--- src/rtl/conv_maxpool_if.sv ---
`default_nettype none
// ============================================================================
//  Module      : conv_maxpool_if
//  Description : Config, sample-stream and result bundle for conv_maxpool.
//                The avg_mode signal exists only when AVG_POOL_EN is defined.
//  Revision    : 1.0 - initial release
// ============================================================================
interface conv_maxpool_if #(
    parameter int DATA_W = 16
);
    logic              cfg_valid;
    logic [3:0]        cfg_size;
    logic              in_valid;
    logic [DATA_W-1:0] in_data;
    logic              out_valid;
    logic [DATA_W-1:0] out_data;
    logic              frame_done;
    logic              busy;
`ifdef AVG_POOL_EN
    logic              avg_mode;
`endif

    // Controller / upstream side
    modport master (
        output cfg_valid,
        output cfg_size,
        output in_valid,
        output in_data,
`ifdef AVG_POOL_EN
        output avg_mode,
`endif
        input  out_valid,
        input  out_data,
        input  frame_done,
        input  busy
    );

    // Pooling stage side
    modport slave (
        input  cfg_valid,
        input  cfg_size,
        input  in_valid,
        input  in_data,
`ifdef AVG_POOL_EN
        input  avg_mode,
`endif
        output out_valid,
        output out_data,
        output frame_done,
        output busy
    );
endinterface
`default_nettype wire

--- src/rtl/conv_maxpool.sv ---
`default_nettype none
// ============================================================================
//  Module      : conv_maxpool
//  Description : 2x2 stride-2 pooling of a raster-order N x N signed sample
//                stream. One pooled sample per window, emitted one cycle
//                after the window's bottom-right sample is accepted.
//                Optional macro AVG_POOL_EN adds average pooling selected by
//                avg_mode (latched with the config pulse).
//  Revision    : 1.0 - initial release
// ============================================================================
module conv_maxpool #(
    parameter int DATA_W   = 16,
    parameter int MAX_SIZE = 8
) (
    input wire            clk,
    input wire            rst_n,
    conv_maxpool_if.slave bus
);

    localparam int         c_LB_DEPTH = MAX_SIZE / 2;
    localparam int         c_LB_AW    = (c_LB_DEPTH > 1) ? $clog2(c_LB_DEPTH) : 1;
    localparam logic [3:0] c_MAX_N    = 4'(MAX_SIZE);
`ifdef AVG_POOL_EN
    // Row-pair sums need one extra bit of headroom
    localparam int         c_LB_W     = DATA_W + 1;
`else
    localparam int         c_LB_W     = DATA_W;
`endif

    localparam logic [0:0] c_ST_IDLE  = 1'b0;
    localparam logic [0:0] c_ST_RUN   = 1'b1;

    logic [0:0] r_state;
    logic [0:0] w_state_nxt;
    logic       w_busy;

    logic [3:0] r_n;
    logic [3:0] r_row;
    logic [3:0] r_col;
    logic [3:0] w_n_cfg;
    logic [3:0] w_pool_lim;
    logic       w_cfg_ok;
    logic       w_accept;
    logic       w_last_col;
    logic       w_last;
    logic       w_in_pool;

    logic signed [DATA_W-1:0] w_in;
    logic signed [DATA_W-1:0] r_hold;
    logic signed [DATA_W-1:0] w_pm;
    logic signed [DATA_W-1:0] w_lb_max;
    logic signed [DATA_W-1:0] w_max_out;
    logic signed [DATA_W-1:0] w_out;
    logic        [c_LB_W-1:0] r_lb [c_LB_DEPTH];
    logic        [c_LB_W-1:0] w_lb_rd;
    logic        [c_LB_W-1:0] w_lb_wr;
    logic       [c_LB_AW-1:0] w_lb_idx;

    logic              r_out_valid;
    logic [DATA_W-1:0] r_out_data;
    logic              r_frame_done;

    // ---------------------------------------------------------------- control
    assign w_n_cfg    = (bus.cfg_size > c_MAX_N) ? c_MAX_N : bus.cfg_size;
    assign w_cfg_ok   = (r_state == c_ST_IDLE) && bus.cfg_valid && (bus.cfg_size >= 4'd2);
    assign w_accept   = (r_state == c_ST_RUN) && bus.in_valid;
    assign w_last_col = (r_col == r_n - 4'd1);
    assign w_last     = w_last_col && (r_row == r_n - 4'd1);
    // Odd N drops the trailing row/column: only the even-sized core is pooled
    assign w_pool_lim = {r_n[3:1], 1'b0};
    assign w_in_pool  = (r_row < w_pool_lim) && (r_col < w_pool_lim);

    // State register
    always_ff @(posedge clk or negedge rst_n) begin
        if (!rst_n) begin
            r_state <= c_ST_IDLE;
        end else begin
            r_state <= w_state_nxt;
        end
    end

    // Next-state: start on an accepted config, finish on the last sample
    always_comb begin
        w_state_nxt = r_state;
        case (r_state)
            c_ST_IDLE: if (w_cfg_ok)            w_state_nxt = c_ST_RUN;
            c_ST_RUN:  if (w_accept && w_last)  w_state_nxt = c_ST_IDLE;
            default:                            w_state_nxt = c_ST_IDLE;
        endcase
    end

    // FSM outputs
    always_comb begin
        w_busy = 1'b0;
        if (r_state == c_ST_RUN) begin
            w_busy = 1'b1;
        end
    end

    // Frame size latch and raster position counters
    always_ff @(posedge clk or negedge rst_n) begin
        if (!rst_n) begin
            r_n   <= 4'd0;
            r_row <= 4'd0;
            r_col <= 4'd0;
        end else if (w_cfg_ok) begin
            r_n   <= w_n_cfg;
            r_row <= 4'd0;
            r_col <= 4'd0;
        end else if (w_accept) begin
            if (w_last_col) begin
                r_col <= 4'd0;
                r_row <= r_row + 4'd1;
            end else begin
                r_col <= r_col + 4'd1;
            end
        end
    end

    // --------------------------------------------------------------- datapath
    assign w_in      = $signed(bus.in_data);
    assign w_lb_idx  = r_col[c_LB_AW:1];
    assign w_lb_rd   = r_lb[w_lb_idx];
    assign w_pm      = (w_in > r_hold) ? w_in : r_hold;
    assign w_lb_max  = w_lb_rd[DATA_W-1:0];
    assign w_max_out = (w_lb_max > w_pm) ? w_lb_max : w_pm;

`ifdef AVG_POOL_EN
    logic                     r_avg;
    logic signed [DATA_W:0]   w_pair_sum;
    logic signed [DATA_W+1:0] w_quad_sum;

    // Averaging mode is fixed for the whole frame
    always_ff @(posedge clk or negedge rst_n) begin
        if (!rst_n) begin
            r_avg <= 1'b0;
        end else if (w_cfg_ok) begin
            r_avg <= bus.avg_mode;
        end
    end

    assign w_pair_sum = {r_hold[DATA_W-1], r_hold} + {w_in[DATA_W-1], w_in};
    assign w_quad_sum = {w_lb_rd[c_LB_W-1], w_lb_rd} + {w_pair_sum[DATA_W], w_pair_sum};
    // Taking bits [DATA_W+1:2] is the arithmetic >>>2 (floor) truncated to DATA_W
    assign w_out      = r_avg ? w_quad_sum[DATA_W+1:2] : w_max_out;
    assign w_lb_wr    = r_avg ? w_pair_sum : {w_pm[DATA_W-1], w_pm};
`else
    assign w_out      = w_max_out;
    assign w_lb_wr    = w_pm;
`endif

    // Pair reduction per row, window reduction on odd rows; result registered
    always_ff @(posedge clk or negedge rst_n) begin
        if (!rst_n) begin
            r_hold       <= '0;
            r_out_valid  <= 1'b0;
            r_out_data   <= '0;
            r_frame_done <= 1'b0;
            for (int i = 0; i < c_LB_DEPTH; i++) begin
                r_lb[i] <= '0;
            end
        end else begin
            r_out_valid  <= 1'b0;
            r_frame_done <= w_accept && w_last;
            if (w_accept && w_in_pool) begin
                if (!r_col[0]) begin
                    r_hold <= w_in;
                end else if (!r_row[0]) begin
                    r_lb[w_lb_idx] <= w_lb_wr;
                end else begin
                    r_out_valid <= 1'b1;
                    r_out_data  <= w_out;
                end
            end
        end
    end

    assign bus.out_valid  = r_out_valid;
    assign bus.out_data   = r_out_data;
    assign bus.frame_done = r_frame_done;
    assign bus.busy       = w_busy;

endmodule
`default_nettype wire

--- src/flat_wrapper.sv ---
// flat-port wrapper written by rule: the top's interface ports become plain ports
module conv_maxpool_flat 
#(
    parameter int DATA_W   = 16,
    parameter int MAX_SIZE = 8
)
  (clk, rst_n, bus_cfg_valid, bus_cfg_size, bus_in_valid, bus_in_data, bus_out_valid, bus_out_data, bus_frame_done, bus_busy);
  conv_maxpool_if #(.DATA_W(DATA_W)) bus_i ();
  input wire clk;
  input wire rst_n;
  input wire logic [$bits(bus_i.cfg_valid)-1:0] bus_cfg_valid;
  input wire logic [$bits(bus_i.cfg_size)-1:0] bus_cfg_size;
  input wire logic [$bits(bus_i.in_valid)-1:0] bus_in_valid;
  input wire logic [$bits(bus_i.in_data)-1:0] bus_in_data;
  output wire logic [$bits(bus_i.out_valid)-1:0] bus_out_valid;
  output wire logic [$bits(bus_i.out_data)-1:0] bus_out_data;
  output wire logic [$bits(bus_i.frame_done)-1:0] bus_frame_done;
  output wire logic [$bits(bus_i.busy)-1:0] bus_busy;
  assign bus_i.cfg_valid = bus_cfg_valid;
  assign bus_i.cfg_size = bus_cfg_size;
  assign bus_i.in_valid = bus_in_valid;
  assign bus_i.in_data = bus_in_data;
  assign bus_out_valid = bus_i.out_valid;
  assign bus_out_data = bus_i.out_data;
  assign bus_frame_done = bus_i.frame_done;
  assign bus_busy = bus_i.busy;
  conv_maxpool #(.DATA_W(DATA_W), .MAX_SIZE(MAX_SIZE)) u_core (.clk(clk), .rst_n(rst_n), .bus(bus_i));
endmodule
--- config.mk ---
export PLATFORM = ihp-sg13g2
export DESIGN_NAME = conv_maxpool_flat
export DESIGN_NICKNAME = d
export VERILOG_FILES = /design/src/rtl/conv_maxpool_if.sv /design/src/rtl/conv_maxpool.sv /design/src/flat_wrapper.sv
export SDC_FILE = /design/constraint.sdc
export NUM_CORES = 1
export LEC_CHECK = 0
export ABC_CLOCK_PERIOD_IN_PS = 2400
export BUFFER_PORTS_ARGS = -buffer_cell sg13g2_buf_4
export CAP_MARGIN = 20
export CORE_AREA = 18 18 198 201
export DETAILED_ROUTE_END_ITERATION = 8
export DIE_AREA = 0 0 216 219
export GPL_ROUTABILITY_DRIVEN = 0
export PLACE_DENSITY_LB_ADDON = 0.12
export SLEW_MARGIN = 20
export SYNTH_ARGS = -nofsm -noshare
export SYNTH_HDL_FRONTEND = slang
export SYNTH_SLANG_ARGS = --single-unit
--- constraint.sdc ---
create_clock -name clk -period 2.4 [get_ports clk]
set_input_delay 0.24 -clock clk [delete_from_list [all_inputs] [get_ports clk]]
set_output_delay 0.24 -clock clk [all_outputs]
set_load 0.05 [all_outputs]
==> results of run 1 <==
per-layer routing:
metal | global-route usage [%] | routed length (um) | share of wire (%)
Metal2 | 21.1 | 15000 | 52
Metal3 | 12.5 | 12400 | 43
Metal4 | 0.263 | 1360 | 4.7
Metal5 | 0 | 0 | 0
synth_stat cells, drive strengths merged (14+ instances only):
cell,instances,share of area [%]
nor2b,25,1.7
a221oi,14,1.5
mux2,82,11
a22oi,15,1.2
xnor2,15,1.6
a21oi,24,1.6
inv,40,1.6
o21ai,56,3.8
nand4,30,2.5
nand2,64,3.5
dfrbpq,111,41
nand3,45,3.1
nor3,17,1.3
xor2,14,1.5
mux4,16,4.6
nand2b,20,1.4
or4,19,2.1
nor2,44,2.4
buf,88,7.9
nor4,15,1.4
how the worst max path moves through the flow:
stage	to	cells past startpoint
2_1_floorplan	u_core.bus.out_data[10]	18
3_3_place_gp	u_core.bus.out_data[4]	16
3_5_place_dp	u_core.bus.out_data[6]	17
4_1_cts	u_core.bus.out_data[7]	18
5_1_grt	u_core.bus.out_data[9]	19
6_report	u_core.bus.out_data[9]	19
sequential cells by signal, summed over array words and instances (netlist names):
signal                 flops
u_core.r_row               4
u_core.bus.out_valid       1
u_core.r_col               4
u_core.bus.frame_done      1
u_core.r_n                 4
u_core.bus.out_data       16
u_core.r_lb               64
u_core.r_hold             16
u_core.r_state             1
logic make-up (layout without fill, tap and decap cells):
kind of cell / after synthesis / after routing / share of synthesized area, %
flip-flops: 111 / 111 / 40.9
AND/OR/NAND/NOR: 304 / 304 / 21.5
XOR/XNOR: 29 / 29 / 3.16
multiplexers: 98 / 98 / 15.8
buffers and inverters: 129 / 347 / 9.69
AO/OA/AOI/OAI: 118 / 118 / 9.06
metrics by stage:
step                      cell area (um^2)  power [uW]
after CTS                            15700        9950
after detailed placement             14600        8060
after floorplan                      13400        7030
final                                15800       10100
after global placement               14600        7980
after global routing                 15800       10700
power by group through the flow:
stage	clock network, uW	logic (uW)	registers [uW]
2_1_floorplan	0	3230	3800
3_3_place_gp	0	4240	3740
3_5_place_dp	0	4290	3760
4_1_cts	1570	4640	3740
5_1_grt	1640	5260	3790
6_report	1550	4850	3730
layout make-up:
type                            count  area [um^2]
Clock buffer                       17          749
Clock inverter                      1         5.44
Fill cell                        1902        16800
Inverter                           40          218
Multi-Input combinational cell    549         6630
Sequential cell                   111         5450
Timing Repair Buffer              289         2750
what timing repair did:
item	in CTS	in global routing
resized for setup	32	13
setup buffers	19	8
endpoints found under the setup margin	15	15
pin swaps	21	20
==> flow_summary_export.csv, run 1 <==
group,metric,value,unit
setup_path,timing.critical_path.to_type,"register",
place,buffer_ports.inserted,42,
cells_and_area,layout-drive-gt1-share,12.4,%
setup_path,criticalPathCategory,"register to register",
timing,layout_setup_ws,-0.0385,ns
cells_and_area,antenna-diode-count,0,
logic_synthesis,syn-cell-area,0.0133,mm^2
floorplan,die_x,216,um
floorplan,design.portCount,43,
clock_tree,worst_setup_hold_path_clk_slew,0.03,ns
floorplan,die_area,0.0473,mm^2
timing,max_freq,0.410,GHz
setup_path,cp.required,2.58,ns
floorplan,floorplan.rows,48,
timing,timing.slew.headroom,84.3,%
power,netSwitchingFraction,32.7,%
clock_tree,cts_max_path_buffers,2,
global_routing,via_count_of_the_first_global_routing_pass,6767,
cells_and_area,instances_no_fill,1007,
place,place_worst_setup_slack,-0.321,ns
timing,setup_repair_after_global_routing_missed_its_margin,"true",
outcome,failed_checks,"fanout limit, setup timing",
clock_tree,cts.root.buffer_cell,"sg13g2_buf_8",
power,internal-power,6810,uW
timing,finalCriticalPeriod,2.44,ns
setup_path,startpoint,"u_core.r_hold[0]",
routing,dr.first_iter.drc_count,422,
timing,final.setup.tns,-0.265,ns
worst_hold_path,holdPathEnd,"u_core.r_n[0]",
cells_and_area,syn2layout_area_growth,18.7,%
clock_tree,clock_latency_on_the_worst_skew_pair,0.31,ns
worst_hold_path,worstHoldPathCells,2,
worst_hold_path,timing.hold.worst.class,"input port to register",
place,placed_cells,964,
setup_path,worstSetupStartpointType,"register",
global_routing,gr-usage-all-layers,8.20,%
place,detailed_place_hpwl,23000,um
timing,whs,0.121,ns
routing,firstDrtPassIters,5,
clock_tree,tritoncts.num_buffers,17,
cells_and_area,final_nets,1032,
routing,ant_nets,0,
routing,number_of_remaining_drc_errors,0,
clock_tree,h-tree-depth,4,
clock_tree,count_of_clock_tree_sinks,111,
logic_synthesis,yosys_warnings,1,
routing,routed_wirelength,28800,um
logic_synthesis,ys_dominant_reg_cell,"sg13g2_dfrbpq_1",
setup_path,critical_path.top_delay_family,"simple AND/OR/NAND/NOR gates",
job,maxCapViolCount,0,
clock_tree,cts_tree,"done",
power,power_density,641,mW/mm^2
power,total_switching_power,3310,uW
cells_and_area,utilization,48.5,%
logic_synthesis,syn_nets,813,
setup_path,critical_path.slowest_cell,"sg13g2_or4_1",
floorplan,taps,0,
logic_synthesis,syn-instance-count,789,
timing,finalCritPeriodShare,102,%
power,comb_power_share,47.9,%
floorplan,core_region_area,0.0326,mm^2
setup_path,cp_data_arrival_time,2.62,ns
setup_path,timing.reg2reg.setup_slack,-0.04,ns
setup_path,worst_r2r_path_depth,19,
setup_path,worstPathCellList,"buf_2 > xnor2_1 > nand4_1 > nor4_2 > buf_2 > buf_2 > and2_2 > buf_8 > buf_1 > or4_1 > nand4_1 > buf_2 > or4_1 > a221oi_1 > nor3_2 > buf_4 > buf_1 > or4_1 > nand4_1",
logic_synthesis,synth.distinct_cells,35,
routing,routed_via_density,6.57,
power,cellLeakagePower,1.15,uW
logic_synthesis,number_of_register_bits_inferred_by_synthesis,111,
global_routing,antenna_found_initial,0,
power,p_seq_share,36.9,%
timing,pins_over_their_fanout_limit,1,
floorplan,die_h,219,um
setup_path,critical-path-max-stage-delay,0.20,ns
setup_path,critical_path_buf_inv_count,8,
logic_synthesis,synth_seq_area_share,40.9,%
timing,hold_viol,0,
global_routing,grt_first_pass_wirelength,45300,um
power,clock_power_share,15.3,%
cells_and_area,layout_commonest_cell,"sg13g2_buf_1",
timing,setup_viol_count_final,14,
routing,wire_per_inst,28.6,um
floorplan,initial_utilization,40.9,%
timing,finalClockSkew,0.0139,ns
global_routing,grt_max_degree,17,
outcome,result_of_the_run,"finished, violations left",
cells_and_area,commonest_cells_after_routing_fill_and_taps_aside,"sg13g2_buf_1, sg13g2_dfrbpq_1, sg13g2_mux2_1, sg13g2_nand2_1, sg13g2_o21ai_1",
global_routing,grt_overflow,0,
worst_hold_path,worstHoldStart,"bus_cfg_size[3]",
setup_path,worst_r2r_endpoint,"u_core.bus.out_data[9]",
clock_tree,post_cts_hold_buffer_count,0,
setup_path,crit_path_max_fanout,4,
setup_path,crit_top_cell,"sg13g2_buf_2",
logic_synthesis,post_synth.cell_area_avg,16.9,um^2
timing,max_slew.worst_pin.slew,0.393,ns
routing,route.vias.total,6620,
setup_path,critical_path.reg2reg.startpoint,"u_core.r_hold[0]",
timing,max_slew_violations,0,
power,vdd_ir_drop_max,0.0101,V
(Power assumes the default switching activity.)
==> run 2: changes to the inputs <==
ABC_AREA = 1   (was not set)
CORE_AREA = 18 18 181 184   (was 18 18 198 201)
DIE_AREA = 0 0 199 202   (was 0 0 216 219)
==> flow_summary_export.csv, run 2 <==
group,metric,value,unit
outcome,result_of_the_run,"finished, violations left",
clock_tree,h-tree-depth,4,
logic_synthesis,syn-instance-count,758,
timing,max_slew_violations,0,
clock_tree,count_of_clock_tree_sinks,111,
place,placed_cells,887,
cells_and_area,layout-drive-gt1-share,15.1,%
logic_synthesis,yosys.area.top_type_share,49.6,%
routing,routed_wirelength,22900,um
timing,finalCritPeriodShare,102,%
setup_path,criticalPathCategory,"register to register",
global_routing,use_metal2,19.8,%
logic_synthesis,syn_nets,782,
logic_synthesis,syn-cell-area,0.0110,mm^2
power,cellLeakagePower,0.895,uW
logic_synthesis,ys_dominant_reg_cell,"sg13g2_dfrbpq_1",
timing,max_slew.worst_pin.slew,0.421,ns
global_routing,gr-usage-all-layers,7.88,%
job,maxCapViolCount,0,
global_routing,global_route.usage.metal3,12.1,%
place,detailed_place.area,0.0122,mm^2
clock_tree,cts_tree,"done",
timing,finalClockSkew,0.0157,ns
global_routing,via_count_of_the_first_global_routing_pass,5554,
clock_tree,clock_latency_on_the_worst_skew_pair,0.31,ns
setup_path,critical_path.slowest_cell,"sg13g2_dfrbpq_2",
routing,firstDrtPassIters,4,
power,vdd_ir_drop_max,0.0232,V
power,total_switching_power,3100,uW
worst_hold_path,timing.hold.worst.class,"input port to register",
setup_path,cp_data_arrival_time,2.64,ns
logic_synthesis,synth.distinct_cells,32,
floorplan,taps,0,
routing,route.vias.total,5506,
cells_and_area,top_register,"u_core.r_lb",
cells_and_area,finish.instance_area,0.0133,mm^2
floorplan,initial_utilization,41.5,%
power,power_density,705,mW/mm^2
power,netSwitchingFraction,33.1,%
clock_tree,post_cts_hold_buffer_count,0,
routing,number_of_remaining_drc_errors,0,
cells_and_area,syn2layout_area_growth,21.3,%
floorplan,floorplan.rows,43,
timing,layout_setup_ws,-0.0522,ns
cells_and_area,antenna-diode-count,0,
power,internal-power,6280,uW
logic_synthesis,synthTopCellsByArea,"sg13g2_dfrbpq_1, sg13g2_nand2_1, sg13g2_nor2_1",
clock_tree,cts.root.buffer_cell,"sg13g2_buf_8",
timing,setup_viol_count_final,10,
cells_and_area,commonest_cells_after_routing_fill_and_taps_aside,"sg13g2_buf_1, sg13g2_nand2_1, sg13g2_dfrbpq_1, sg13g2_nor2_1, sg13g2_a21oi_1",
clock_tree,cts_max_path_buffers,2,
cells_and_area,layout_commonest_cell,"sg13g2_buf_1",
timing,max_freq,0.408,GHz
timing,setup_repair_after_global_routing_missed_its_margin,"true",
timing,timing.slew.headroom,83.2,%
logic_synthesis,post_synth.cell_area_avg,14.5,um^2
floorplan,design.portCount,43,
clock_tree,tritoncts.num_buffers,17,
global_routing,grt_overflow,0,
floorplan,die_area,0.0402,mm^2
setup_path,cp.required,2.58,ns
timing,pins_over_their_fanout_limit,1,
place,detailed_place_hpwl,17800,um
timing,final.setup.tns,-0.230,ns
logic_synthesis,number_of_register_bits_inferred_by_synthesis,111,
setup_path,crit_top_cell,"sg13g2_nand2_1",
logic_synthesis,synth.most_common_cell,"sg13g2_nand2_1",
routing,ant_nets,0,
global_routing,grt.busiest_layer,"Metal2",
logic_synthesis,post_synth_top_cells,"sg13g2_nand2_1, sg13g2_dfrbpq_1, sg13g2_nor2_1",
power,clock_power_share,16.2,%
timing,finalCriticalPeriod,2.45,ns
global_routing,antenna_found_initial,0,
cells_and_area,final_nets,959,
outcome,failed_checks,"fanout limit, setup timing",
floorplan,die_h,202,um
global_routing,metal4_usage,0.355,%
floorplan,die_x,199,um
global_routing,grt_max_degree,17,
cells_and_area,largest_reg_flops,64,
routing,dr.first_iter.drc_count,307,
floorplan,core_region_area,0.0264,mm^2
setup_path,critical-path-max-stage-delay,0.20,ns
setup_path,timing.critical_path.to_type,"register",
power,comb_power_share,41.8,%
routing,wire_per_inst,24.5,um
logic_synthesis,netlist.top_cell.by_area,"sg13g2_dfrbpq_1",
routing,routed_via_density,5.90,
setup_path,worstSetupStartpointType,"register",
logic_synthesis,synth_seq_area_share,49.6,%
cells_and_area,instances_no_fill,934,
timing,hold_viol,0,
logic_synthesis,yosys_warnings,1,
place,buffer_ports.inserted,42,
setup_path,crit_path_max_fanout,8,
clock_tree,worst_setup_hold_path_clk_slew,0.03,ns
global_routing,grt_first_pass_wirelength,36500,um
power,p_seq_share,42.0,%
cells_and_area,utilization,50.3,%
run 2: cell types whose count changed after synthesis, sizes merged, moves of 19 or more:
cell	before	now
inv	40	77
or4	19	0
mux2	82	0
nand4	30	6
nand2	64	163
buf	88	45
a21oi	24	77
nor2	44	98
run 2: cell type report:
cell class	count	area, um^2
clock buffers	17	749
clock inverters	1	5.44
fillers	1573	13100
inverters	77	446
multi-input cells	525	4690
flip-flops and latches	111	5440
repair buffers	203	1970
run 2: worst max-delay path, delay by kind of cell, from the launching register on:
kind	cells	cell delay [ns]
compound gates	1	0.11
flops	1	0.20
simple gates	22	1.45
buf+inv	8	0.59
run 2: kinds of logic after synthesis:
kind of cell,count (synthesis),share of synthesized area [%]
and+or+nand+nor,358,26.8
AOI/OAI and AO/OA,154,13.6
buffers and inverters,122,8.34
DFF,111,49.6
xor gates and xnor gates,13,1.72
run 2: final timing paths:
| check | from | endpoint | slack (ns) | depth (start not counted) |
|---|---|---|---|---|
| max reg2reg | u_core.r_hold[3] | u_core.bus.out_data[1] | -0.05 | 31 |
| max | u_core.r_hold[3] | u_core.bus.out_data[1] | -0.05 | 31 |
| max in group asynchronous | rst_n | u_core.r_hold[7] | 1.69 | 3 |
| min reg2reg | u_core.bus.out_data[13] | u_core.bus.out_data[13] | 0.30 | 2 |
| min | bus_in_data[2] | u_core.r_hold[2] | 0.11 | 3 |
| min in group asynchronous | rst_n | u_core.r_lb[9] | 0.16 | 1 |
run 2: through the flow:
step / setup slack [ns] / power [uW] / hold WS, ns
after floorplan: 0.261 / 6400 / 0.279
after global placement: -0.283 / 7460 / 0.289
after detailed placement: -0.250 / 7500 / 0.291
after CTS: -0.0284 / 9280 / 0.0770
after global routing: -0.360 / 10000 / 0.0570
final: -0.0522 / 9380 / 0.108
run 2: layer usage:
layer,vias up,share of wire (%),routed length (um)
Metal5,-,0,0
Metal1,2914,-,-
Metal3,123,43,9750
Metal2,2469,54,12300
Metal4,0,3.9,900
run 2: what timing repair did:
| action | in CTS | in global routing |
|---|---|---|
| gates resized for setup | 29 | 13 |
| setup buffers | 25 | 10 |
| setup endpoints to repair | 15 | 15 |
| pin swaps | 29 | 26 |
run 2: power by group through the flow:
stage	clock, uW	sequential [uW]	combinational, uW
after floorplan	0	4020	2380
after global placement	0	3940	3510
after detailed placement	0	3960	3550
after CTS	1550	3940	3780
after global routing	1630	4000	4380
final	1520	3940	3920
==> run 3: changes to the inputs <==
PLACE_DENSITY = 0.73   (was not set)
PLACE_DENSITY_LB_ADDON = not set   (was 0.12)
==> flow_summary_export.csv, run 3 (synthesis gave the netlist of run 2 again) <==
group,metric,value,unit
timing,whs,0.112,ns
setup_path,cp.required,2.59,ns
outcome,result_of_the_run,"finished, violations left",
routing,ant_nets,0,
clock_tree,cts_tree,"done",
global_routing,antenna_found_initial,0,
global_routing,grt_max_degree,17,
global_routing,metal4_usage,0.0323,%
setup_path,critical_path.slowest_cell,"sg13g2_dfrbpq_2",
setup_path,worstPathCellList,"inv_4 > a22oi_1 > nand4_1 > nor4_2 > nand3_1 > nand2_2 > buf_8 > nand2_2 > o21ai_1 > buf_2 > nor2_2 > nor2_2 > buf_1 > nand4_1 > nor3_2 > a22oi_1 > nand2_2 > buf_8 > nand2_1 > nand3_1 > nand2_1",
setup_path,critical_path_buf_inv_count,5,
setup_path,criticalPathCategory,"register to register",
global_routing,grt_first_pass_wirelength,32500,um
clock_tree,clock_latency_on_the_worst_skew_pair,0.30,ns
timing,max_slew.worst_pin.slew,0.432,ns
place,detailed_place_hpwl,15800,um
timing,max_slew_violations,0,
power,cellLeakagePower,0.917,uW
place,buffer_ports.inserted,42,
timing,finalCriticalPeriod,2.41,ns
global_routing,gr-usage-all-layers,6.86,%
cells_and_area,antenna-diode-count,0,
timing,hold_viol,0,
worst_hold_path,timing.hold.worst.class,"input port to register",
clock_tree,post_cts_hold_buffer_count,0,
timing,finalClockSkew,0.00652,ns
routing,routed_wirelength,20700,um
global_routing,via_count_of_the_first_global_routing_pass,5423,
cells_and_area,syn2layout_area_growth,18.3,%
cells_and_area,commonest_cells_after_routing_fill_and_taps_aside,"sg13g2_nand2_1, sg13g2_dfrbpq_1, sg13g2_buf_1, sg13g2_nor2_1, sg13g2_a21oi_1",
power,vdd_ir_drop_max,0.00999,V
place,detailed_place.area,0.0119,mm^2
routing,wire_per_inst,23.2,um
clock_tree,cts_max_path_buffers,2,
global_routing,use_metal2,15.6,%
global_routing,grt.busiest_layer,"Metal2",
place,place_worst_setup_slack,-0.0786,ns
cells_and_area,final_nets,915,
timing,timing.slew.headroom,82.8,%
routing,dr.first_iter.drc_count,268,
timing,max_freq,0.414,GHz
outcome,failed_checks,"fanout limit, setup timing",
routing,route.vias.total,5402,
timing,setup_repair_after_global_routing_missed_its_margin,"true",
timing,layout_setup_ws,-0.0133,ns
floorplan,floorplan.rows,43,
setup_path,cp_data_arrival_time,2.60,ns
timing,setup_viol_count_final,2,
power,power_density,710,mW/mm^2
clock_tree,cts.root.buffer_cell,"sg13g2_buf_8",
timing,finalCritPeriodShare,101,%
routing,number_of_remaining_drc_errors,0,
floorplan,taps,0,
clock_tree,count_of_clock_tree_sinks,111,
global_routing,global_route.usage.metal3,12.1,%
timing,pins_over_their_fanout_limit,1,
setup_path,critical-path-max-stage-delay,0.20,ns
routing,routed_via_density,6.07,
global_routing,grt_overflow,0,
routing,firstDrtPassIters,4,
floorplan,die_h,202,um
setup_path,timing.critical_path.to_type,"register",
setup_path,crit_path_max_fanout,8,
cells_and_area,top_register,"u_core.r_lb",
clock_tree,tritoncts.num_buffers,17,
setup_path,critical_path.top_delay_family,"simple AND/OR/NAND/NOR gates",
floorplan,die_area,0.0402,mm^2
clock_tree,worst_setup_hold_path_clk_slew,0.03,ns
cells_and_area,layout_commonest_cell,"sg13g2_nand2_1",
place,placed_cells,856,
cells_and_area,layout-drive-gt1-share,16.5,%
floorplan,core_region_area,0.0264,mm^2
job,maxCapViolCount,0,
setup_path,worstSetupStartpointType,"register",
floorplan,design.portCount,43,
setup_path,crit_top_cell,"sg13g2_nand2_2",
cells_and_area,largest_reg_flops,64,
floorplan,initial_utilization,41.5,%
floorplan,die_x,199,um
cells_and_area,finish.instance_area,0.0130,mm^2
cells_and_area,instances_no_fill,890,
clock_tree,h-tree-depth,4,
==> run 3: cell types whose count changed in the layout (fill, tap and decap cells not counted), sizes merged <==
cell,delta
buf,-44
==> run 3: through the flow <==
stage / total power [uW] / utilization, % / setup TNS, ns
2_1_floorplan: 6400 / - / 0
3_3_place_gp: 7240 / 45.1 / -0.00174
3_5_place_dp: 7320 / 45.1 / -0.933
4_1_cts: 8870 / 47.9 / 0
5_1_grt: 9760 / 49.1 / -2.49
6_report: 9210 / 49.1 / -0.0170
==> run 3: area by class of cell <==
class / count / area (um^2)
Fill cell: 1561 / 13500
Sequential cell: 111 / 5440
Multi-Input combinational cell: 525 / 4730
Timing Repair Buffer: 159 / 1610
Clock buffer: 17 / 749
Inverter: 77 / 441
Clock inverter: 1 / 5.44
==> run 3: timing repair <==
item,4_1_cts,5_1_grt
pin swaps,0,24
resized for setup,1,40
setup buffers,0,16
endpoints found under the setup margin,14,15
==> run 3: metal layers <==
layer	part of all wire (%)	wire length, um	up-vias
Metal3	48	9860	111
Metal5	0	0	-
Metal1	-	-	2829
Metal4	2.7	555	0
Metal2	50	10200	2462
==> run 3: power breakdown <==
group	internal [uW]	switching, uW	total [uW]
Sequential	3630	293	3920
Clock	999	519	1520
Combinational	1510	2260	3770
==> run 3: path summary, 6_finish.rpt <==
| kind | from | to | slack (ns) | depth (start not counted) |
|---|---|---|---|---|
| max | u_core.r_hold[5] | u_core.bus.out_data[14] | -0.01 | 21 |
| min | bus_cfg_size[1] | u_core.r_n[1] | 0.11 | 3 |
| max reg2reg | u_core.r_hold[5] | u_core.bus.out_data[14] | -0.01 | 21 |
| min reg2reg | u_core.bus.out_data[1] | u_core.bus.out_data[1] | 0.30 | 2 |
| max in group asynchronous | rst_n | u_core.r_lb[40] | 1.47 | 4 |
| min in group asynchronous | rst_n | u_core.r_col[0] | 0.22 | 2 |
==> run 3: worst reg2reg max path: stages, from the launching register on <==
cell and delay [ns]:
sg13g2_dfrbpq_2 0.20, sg13g2_inv_4 0.03, sg13g2_a22oi_1 0.14, sg13g2_nand4_1 0.16
sg13g2_nor4_2 0.20, sg13g2_nand3_1 0.15, sg13g2_nand2_2 0.12, sg13g2_buf_8 0.11
sg13g2_nand2_2 0.04, sg13g2_o21ai_1 0.04, sg13g2_buf_2 0.13, sg13g2_nor2_2 0.05
sg13g2_nor2_2 0.09, sg13g2_buf_1 0.09, sg13g2_nand4_1 0.18, sg13g2_nor3_2 0.11
sg13g2_a22oi_1 0.13, sg13g2_nand2_2 0.10, sg13g2_buf_8 0.10, sg13g2_nand2_1 0.06
sg13g2_nand3_1 0.05, sg13g2_nand2_1 0.04
